**src/rtl/mem_arb_defs.sv**
```systemverilog
// mem_arb_defs: shared state encodings, grant owner and default timeout for mem_arbiter
package mem_arb_defs;
  typedef enum logic [1:0] {IDLE = 2'b00, SERVE_I = 2'b01, SERVE_D = 2'b10} state_t;
  typedef enum logic {GNT_I = 1'b0, GNT_D = 1'b1} grant_t;
  localparam int TIMEOUT_DEF = 255;
endpackage

```
**src/rtl/mem_arbiter.sv**
```systemverilog
// mem_arbiter: arbitrates I-cache refills and D-cache accesses onto one memory port
import mem_arb_defs::*;
module mem_arbiter #(
  parameter int ADDR_W  = 32,
  parameter int DATA_W  = 32,
  parameter int TIMEOUT = TIMEOUT_DEF
) (
  input  logic              clk,
  input  logic              reset,
  input  logic              i_re,
  input  logic [ADDR_W-1:0] i_addr,
  output logic [DATA_W-1:0] i_rdata,
  output logic              i_done,
  input  logic              d_re,
  input  logic              d_we,
  input  logic [ADDR_W-1:0] d_addr,
  input  logic [DATA_W-1:0] d_wdata,
  output logic [DATA_W-1:0] d_rdata,
  output logic              d_done,
  output logic              mem_re,
  output logic              mem_we,
  output logic [ADDR_W-1:0] mem_addr,
  output logic [DATA_W-1:0] mem_wdata,
  input  logic [DATA_W-1:0] mem_rdata,
  input  logic              mem_ready,
  output logic              busy,
  output logic              timeout_err
);
  localparam int CW = (TIMEOUT > 1) ? $clog2(TIMEOUT) : 1;
  state_t state_q, state_d;
  grant_t last_q;
  logic [ADDR_W-1:0] addr_q;
  logic [DATA_W-1:0] wdata_q;
  logic              we_q;
  logic [CW-1:0]     cnt_q;
  logic i_req, d_req, grant, pick_d, serving;
  assign i_req   = i_re;
  assign d_req   = d_re ^ d_we;
  assign serving = state_q != IDLE;
  assign grant   = !serving && (i_req || d_req);
  // On a tie, alternate away from whoever was granted last
  assign pick_d  = (i_req && d_req) ? (last_q == GNT_I) : d_req;
  assign busy        = serving;
  assign mem_re      = serving && !we_q;
  assign mem_we      = serving && we_q;
  assign mem_addr    = addr_q;
  assign mem_wdata   = wdata_q;
  assign i_done      = (state_q == SERVE_I) && mem_ready;
  assign d_done      = (state_q == SERVE_D) && mem_ready;
  assign i_rdata     = i_done ? mem_rdata : '0;
  assign d_rdata     = d_done ? mem_rdata : '0;
  assign timeout_err = serving && !mem_ready && (cnt_q == CW'(TIMEOUT - 1));
  always_comb begin
    state_d = state_q;
    state_d = grant ? (pick_d ? SERVE_D : SERVE_I) : (mem_ready || timeout_err) ? IDLE : state_q;
  end
  always_ff @(posedge clk or negedge reset)
    if (!reset) state_q <= IDLE;
    else        state_q <= state_d;
  always_ff @(posedge clk or negedge reset)
    if (!reset) begin
      last_q  <= GNT_I;
      addr_q  <= '0;
      wdata_q <= '0;
      we_q    <= 1'b0;
      cnt_q   <= '0;
    end else if (grant) begin
      last_q  <= pick_d ? GNT_D : GNT_I;
      addr_q  <= pick_d ? d_addr : i_addr;
      wdata_q <= d_wdata;
      we_q    <= pick_d && d_we;
      cnt_q   <= '0;
    end else if (serving && !mem_ready) begin
      cnt_q   <= cnt_q + CW'(1);
    end
endmodule

```
**config.mk**
```make
export PLATFORM = asap7
export DESIGN_NAME = mem_arbiter
export DESIGN_NICKNAME = d
export VERILOG_FILES = /design/src/rtl/mem_arb_defs.sv /design/src/rtl/mem_arbiter.sv
export SDC_FILE = /design/constraint.sdc
export NUM_CORES = 1
export LEC_CHECK = 0
export ABC_AREA = 1
export BUFFER_PORTS_ARGS = -buffer_cell BUFx2_ASAP7_75t_R
export CAP_MARGIN = 40
export CORE_AREA = 1.2 1.2 15.1 15.3
export CORNER = TC
export DETAILED_ROUTE_END_ITERATION = 10
export DIE_AREA = 0 0 16.3 16.5
export PLACE_DENSITY = 0.67
export SYNTH_ARGS = -nofsm -noshare
export SYNTH_HDL_FRONTEND = slang
export SYNTH_SLANG_ARGS = --single-unit
```
**constraint.sdc**
```tcl
# times in ps, capacitances in fF
create_clock -name clk -period 255 [get_ports clk]
set_clock_uncertainty 10 [all_clocks]
set_input_delay 12.75 -clock clk [delete_from_list [all_inputs] [get_ports clk]]
set_output_delay 12.75 -clock clk [all_outputs]
set_load 1 [all_outputs]
```
==> results.cfg, run 1 <==
[timing]
slew_headroom = 0.679
finalSetupViolCount = 95
hold_viol = 0
drv_slew = 0
rsz0062_at_grt = yes
worst_hold_slack_ps = 2.81
period_minus_slack_ps = 284
worst_pin_slew_ps = 103
fmax_mhz = 3520
min_period_over_period = 1.12
setup_ws_ps = -29.3

[synth]
synth_cells = 603
yosysUniqueCellTypes = 24
synth.avg_cell_area_um2 = 0.122
ys_seq_area_frac = 0.390
synth_seq_cells = 76
yosysWarnings = 1
netlist_area_um2 = 73.8

[clocking]
cts_tree = built
cts_buffers = 9
htree_levels = 3
clock_path_buffers = 2
clock_latency_ps = 64
clk_pin_slew_ps = 26
clkSinkCount = 76
cts_root_buf = BUFx4

[layout]
synthToLayoutAreaGrowth_pct = 76.8
layout_commonest_cell = BUFx2
diodes = 0
nets = 1350
layout-drive-gt1-share = 0.555
mostFrequentLayoutCells = 447 x BUFx2, 139 x INVx1, 76 x DFFASRHQNx1, 76 x TIEHIx1, 75 x NAND2x1

[route]
drtIter0Drc = 104
dr.pass1.iters = 4
wl_m2_um = 777
vias = 7590
wl_m4_um = 302
routedWlPerCell_um = 1.89
drc = 0
dr_wl_m3_mm = 1.26
viasPerCell = 5.74
drtAntennaViolNets = 0
drt-total-wl_mm = 2.49

[place]
dp_hpwl_mm = 1.43
gp_congestion = 0.529
post-place-ws_ps = 10.7
io_buffers = 267

[worst_setup_path]
crit_slowest_cell = DFFASRHQNx1
end_kind = output pin
cp.buffers_inverters = 4
required_ps = 232
reg2reg_from = state_q[0]
worstSetupStartpointType = flop
slowest_delay_ps = 64
critPathKind = reg -> out
cp_top_family = buffers and inverters
arrival_ps = 262
cp_cell_sequence = BUFx3, INVx2, AND3x4, BUFx6f, AND2x2, BUFx2
path_max_fanout = 8
crit_start = state_q[1]

[min_path]
min_from = i_addr[7]
hp-class = in -> reg

[die]
start_util = 0.388
die_h_um = 16.5
std_cell_rows = 51
io_pins = 268
die_x_um = 16.3
core_um2 = 190
die-area_um2 = 269

[pwr]
leakage_nw = 114
max-vdd-ir-drop_mv = 6.50
p_per_area_nw_per_um2 = 19500

[global_route]
grt_pass1_vias = 7294
grt_overflow_total = 0
grt_pass1_wl_mm = 3.52
grtUsageTotal = 0.102
grt_max_degree = 68

[outcome]
violations = setup timing
status = finished with violations

[job]
maxCapViolations = 0
[per-stage QoR]
step	utilization	std cells	instance area [um^2]	power (mW)	setup TNS, ps
2_1_floorplan	-	678	77.1	1.50	0
3_3_place_gp	0.522	1033	99.4	1.85	0
3_5_place_dp	0.522	1033	99.4	1.85	0
4_1_cts	0.637	1279	121	2.23	-1718
5_1_grt	0.685	1322	130	2.65	-2964
6_report	0.685	1322	130	2.55	-1906
[power breakdown]
group	leakage, nW	internal, mW	switching [mW]	total (mW)
clock	1.82	0.0934	0.127	0.221
sequential	12.7	0.562	0.105	0.667
combinational	99.4	0.855	0.806	1.66
[worst reg2reg max path, stage by stage, from the launching register on]
cell         delay (ps)
DFFASRHQNx1          63
BUFx3                24
AND2x4               23
INVx4                10
AOI21x1              14
BUFx6f               28
BUFx12f              21
BUFx16f              24
AO21x1               26
NOR2x1               10
[cells in the mapped netlist (all sizes together)]
library cell  count  area share
OAI21            44       0.070
TIEHI             1     0.00059
DFFASRHQN        76        0.39
AND2             68       0.081
NOR3             33       0.072
NOR2             48       0.058
AOI211            1      0.0024
OR3               2      0.0024
AO21             33       0.039
NAND2            75       0.089
XNOR2             1      0.0022
OA21              1      0.0014
BUF              33       0.039
AOI21            38       0.060
XOR2              1      0.0022
INV             144       0.086
NAND3             1      0.0022
AND3              3      0.0036
[flip-flops by register name, indices dropped and copies added (netlist names)]
| register | flops |
|---|---|
| state_q | 2 |
| last_q | 1 |
| mem_addr | 32 |
| mem_wdata | 32 |
| cnt_q | 8 |
| we_q | 1 |
[area by class of cell]
| cell class | instances | area [um^2] |
|---|---|---|
| fillers | 890 | 59.9 |
| repair buffers | 560 | 48.2 |
| multi-input cells | 349 | 39.1 |
| flip-flops and latches | 76 | 28.8 |
| inverters | 144 | 6.40 |
| tie cells | 76 | 3.32 |
| well taps | 102 | 2.97 |
| clock buffers | 12 | 1.27 |
| clock inverters | 3 | 0.262 |
[kinds of logic (layout without fill, tap and decap cells)]
family | Yosys count | in the layout | synth area share
buffers and inverters | 177 | 719 | 0.124
xor gates and xnor gates | 2 | 2 | 0.00435
other | 1 | 76 | 0.000593
DFF | 76 | 76 | 0.390
AOI/OAI and AO/OA | 117 | 117 | 0.172
and+or+nand+nor | 230 | 230 | 0.308
[per-layer routing]
| layer | vias to the layer above | share of wire | track usage |
|---|---|---|---|
| M1 | 2940 | - | - |
| M5 | 0 | 0.063 | 0.0344 |
| M2 | 3910 | 0.31 | 0.206 |
| M3 | 578 | 0.50 | 0.213 |
| M7 | - | 0 | 0 |
| M6 | 0 | 0 | 0 |
| M4 | 162 | 0.12 | 0.0420 |
[worst paths after layout]
check	end	depth (start not counted)	slack [ps]
max in group asynchronous	mem_addr[10]	7	141
worst max-delay path	d_rdata[8]	6	-29
worst min-delay path	mem_addr[7]	7	3
min in group asynchronous	mem_wdata[10]	6	14
worst min register to register	last_q	1	53
worst max register to register	cnt_q[4]	9	-15
[timing repair]
item,4_1_cts,5_1_grt
hold buffers,214,22
pin swaps,14,30
endpoints found under the hold margin,147,22
setup endpoints to repair,67,134
setup buffers,12,12
gates cloned,6,11
resized for setup,99,93
Note: power is estimated with default switching activity, not from simulation.
==> inputs of run 2 (changes only) <==
--- a/constraint.sdc
+++ b/constraint.sdc
@@ -5,2 +5,2 @@
 set_output_delay 12.75 -clock clk [all_outputs]
-set_load 1 [all_outputs]
+set_load 10 [all_outputs]
==> run 2 against run 1 <==
Effect of this change: the flow still finishes with violations (setup timing); clock power rose by 5%; largest cell class unchanged; core utilization up 6.2 points; cell area is 9.1% higher; critical endpoint is now d_rdata[28]; hold slack improved by 0.36 ps; flip-flop and latch count unchanged.
==> results.cfg, run 2 (synthesis results as in run 1) <==
[outcome]
status = finished with violations
violations = setup timing

[worst_setup_path]
required_ps = 232
slowest_delay_ps = 65
end_kind = output pin
cp_cell_sequence = BUFx3, INVx2, AND3x4, BUFx6f, AND2x2, BUFx6f
worstRegToRegCells = 9
critPathKind = reg -> out
cpMostUsedCell = BUFx6f
worstSetupStartpointType = flop
arrival_ps = 272
crit_slowest_cell = DFFASRHQNx1
cp.buffers_inverters = 4
cp.depth = 6
cp_top_family = buffers and inverters
path_max_fanout = 8

[global_route]
grtUsageTotal = 0.106
grt_pass1_vias = 7299
grt_overflow_total = 0
grt_pass1_wl_mm = 3.64
grt_max_degree = 49

[timing]
period_minus_slack_ps = 295
slew_headroom = 0.583
hold_viol = 0
finalSetupViolCount = 139
min_period_over_period = 1.16
setup_ws_ps = -39.8
rsz0062_at_grt = yes
worst_pin_slew_ps = 133
drv_slew = 0
fmax_mhz = 3390

[layout]
diodes = 0
mostFrequentLayoutCells = 432 x BUFx2, 140 x INVx1, 76 x DFFASRHQNx1, 76 x TIEHIx1, 55 x BUFx12f
layout-drive-gt1-share = 0.588
final_area_um2 = 142
layout_commonest_cell = BUFx2
nets = 1356
synthToLayoutAreaGrowth_pct = 92.8

[route]
viasPerCell = 5.74
wl_m2_um = 835
drt-total-wl_mm = 2.56
dr_wl_m3_mm = 1.32
drtAntennaViolNets = 0
routedWlPerCell_um = 1.92
drtIter0Drc = 59
vias = 7625
wl_m4_um = 276
dr.pass1.iters = 4
drc = 0

[clocking]
cts_buffers = 9
clock_path_buffers = 2
clkSinkCount = 76
clk_pin_slew_ps = 29
clock_latency_ps = 64
cts_tree = built
cts_root_buf = BUFx4
htree_levels = 3

[die]
io_pins = 268
die_h_um = 16.5
die-area_um2 = 269
start_util = 0.388
std_cell_rows = 51
die_x_um = 16.3
core_um2 = 190

[pwr]
leakage_nw = 143
max-vdd-ir-drop_mv = 8.23
p_per_area_nw_per_um2 = 25100

[place]
gp_congestion = 0.547
post-place-ws_ps = 3.96
dpl_cell_area_um2 = 99.6
dp_hpwl_mm = 1.42
io_buffers = 267

[min_path]
hp-class = in -> reg
min_path_cells = 5

[job]
maxCapViolations = 0
==> run 2: changes by cell type in the layout (fill, tap and decap cells not counted), moves of 2 or more <==
cell / previous run / this run
NOR2x1: 24 / 12
NAND2x1: 75 / 49
AND2x4: 32 / 42
BUFx2: 447 / 432
BUFx12f: 9 / 55
BUFx3: 51 / 24
NOR2x2: 24 / 36
AND2x2: 36 / 26
INVx6: 0 / 2
NAND2x2: 0 / 26
==> run 2: worst paths after layout <==
| kind | from | end | slack, ps |
|---|---|---|---|
| max | state_q[1] | d_rdata[28] | -40 |
| min | d_wdata[16] | mem_wdata[16] | 3 |
| max reg2reg | state_q[0] | mem_addr[12] | -26 |
| min reg2reg | last_q | last_q | 53 |
| max in group asynchronous | reset | cnt_q[5] | 129 |
| min in group asynchronous | reset | mem_wdata[3] | 4 |
==> run 2: layout make-up <==
class / instances / area [um^2]
inverter: 144 / 6.42
timing repair buffer: 566 / 56.9
multi-input combinational: 349 / 41.9
tie: 76 / 3.32
fill: 837 / 48.1
sequential: 76 / 28.8
tap: 102 / 2.97
clock buffer: 10 / 1.09
clock inverter: 6 / 0.787
==> run 2: tightest hold or removal path, stage by stage <==
cell	delay [ps]
BUFx2	15
BUFx2	17
BUFx2	17
BUFx2	17
AO21x1	19
==> run 2: repair_timing <==
action | 4_1_cts | 5_1_grt
hold endpoints to repair | 147 | 20
gates cloned | 6 | 15
hold buffers | 215 | 20
resized for setup | 289 | 137
pin swaps | 5 | 55
setup endpoints to repair | 69 | 144
setup buffers | 14 | 11
==> run 2: layer usage <==
layer / up-vias / GRT usage / part of all wire
M7: - / 0 / 0
M6: 0 / 0 / 0
M5: 0 / 0.0327 / 0.050
M4: 150 / 0.0409 / 0.11
M3: 534 / 0.226 / 0.52
M2: 3988 / 0.214 / 0.33
M1: 2953 / - / -
==> run 2: stage by stage <==
stage          cells  power (mW)  setup TNS, ps  hold WS (ps)  utilization
6_report        1329        3.57          -3324          3.17        0.747
5_1_grt         1329        3.67          -4354          1.81        0.747
3_5_place_dp    1034        2.58              0          27.6        0.523
3_3_place_gp    1034        2.58              0          27.3        0.523
4_1_cts         1285        3.09          -2539         -12.9        0.680
2_1_floorplan    678        2.21              0         -18.4            -
==> run 2: power breakdown <==
| group | switching, mW | internal, mW | leakage, nW | total [mW] |
|---|---|---|---|---|
| Clock | 0.142 | 0.0901 | 2.00 | 0.232 |
| Combinational | 1.60 | 1.06 | 128 | 2.66 |
| Sequential | 0.114 | 0.562 | 12.7 | 0.676 |
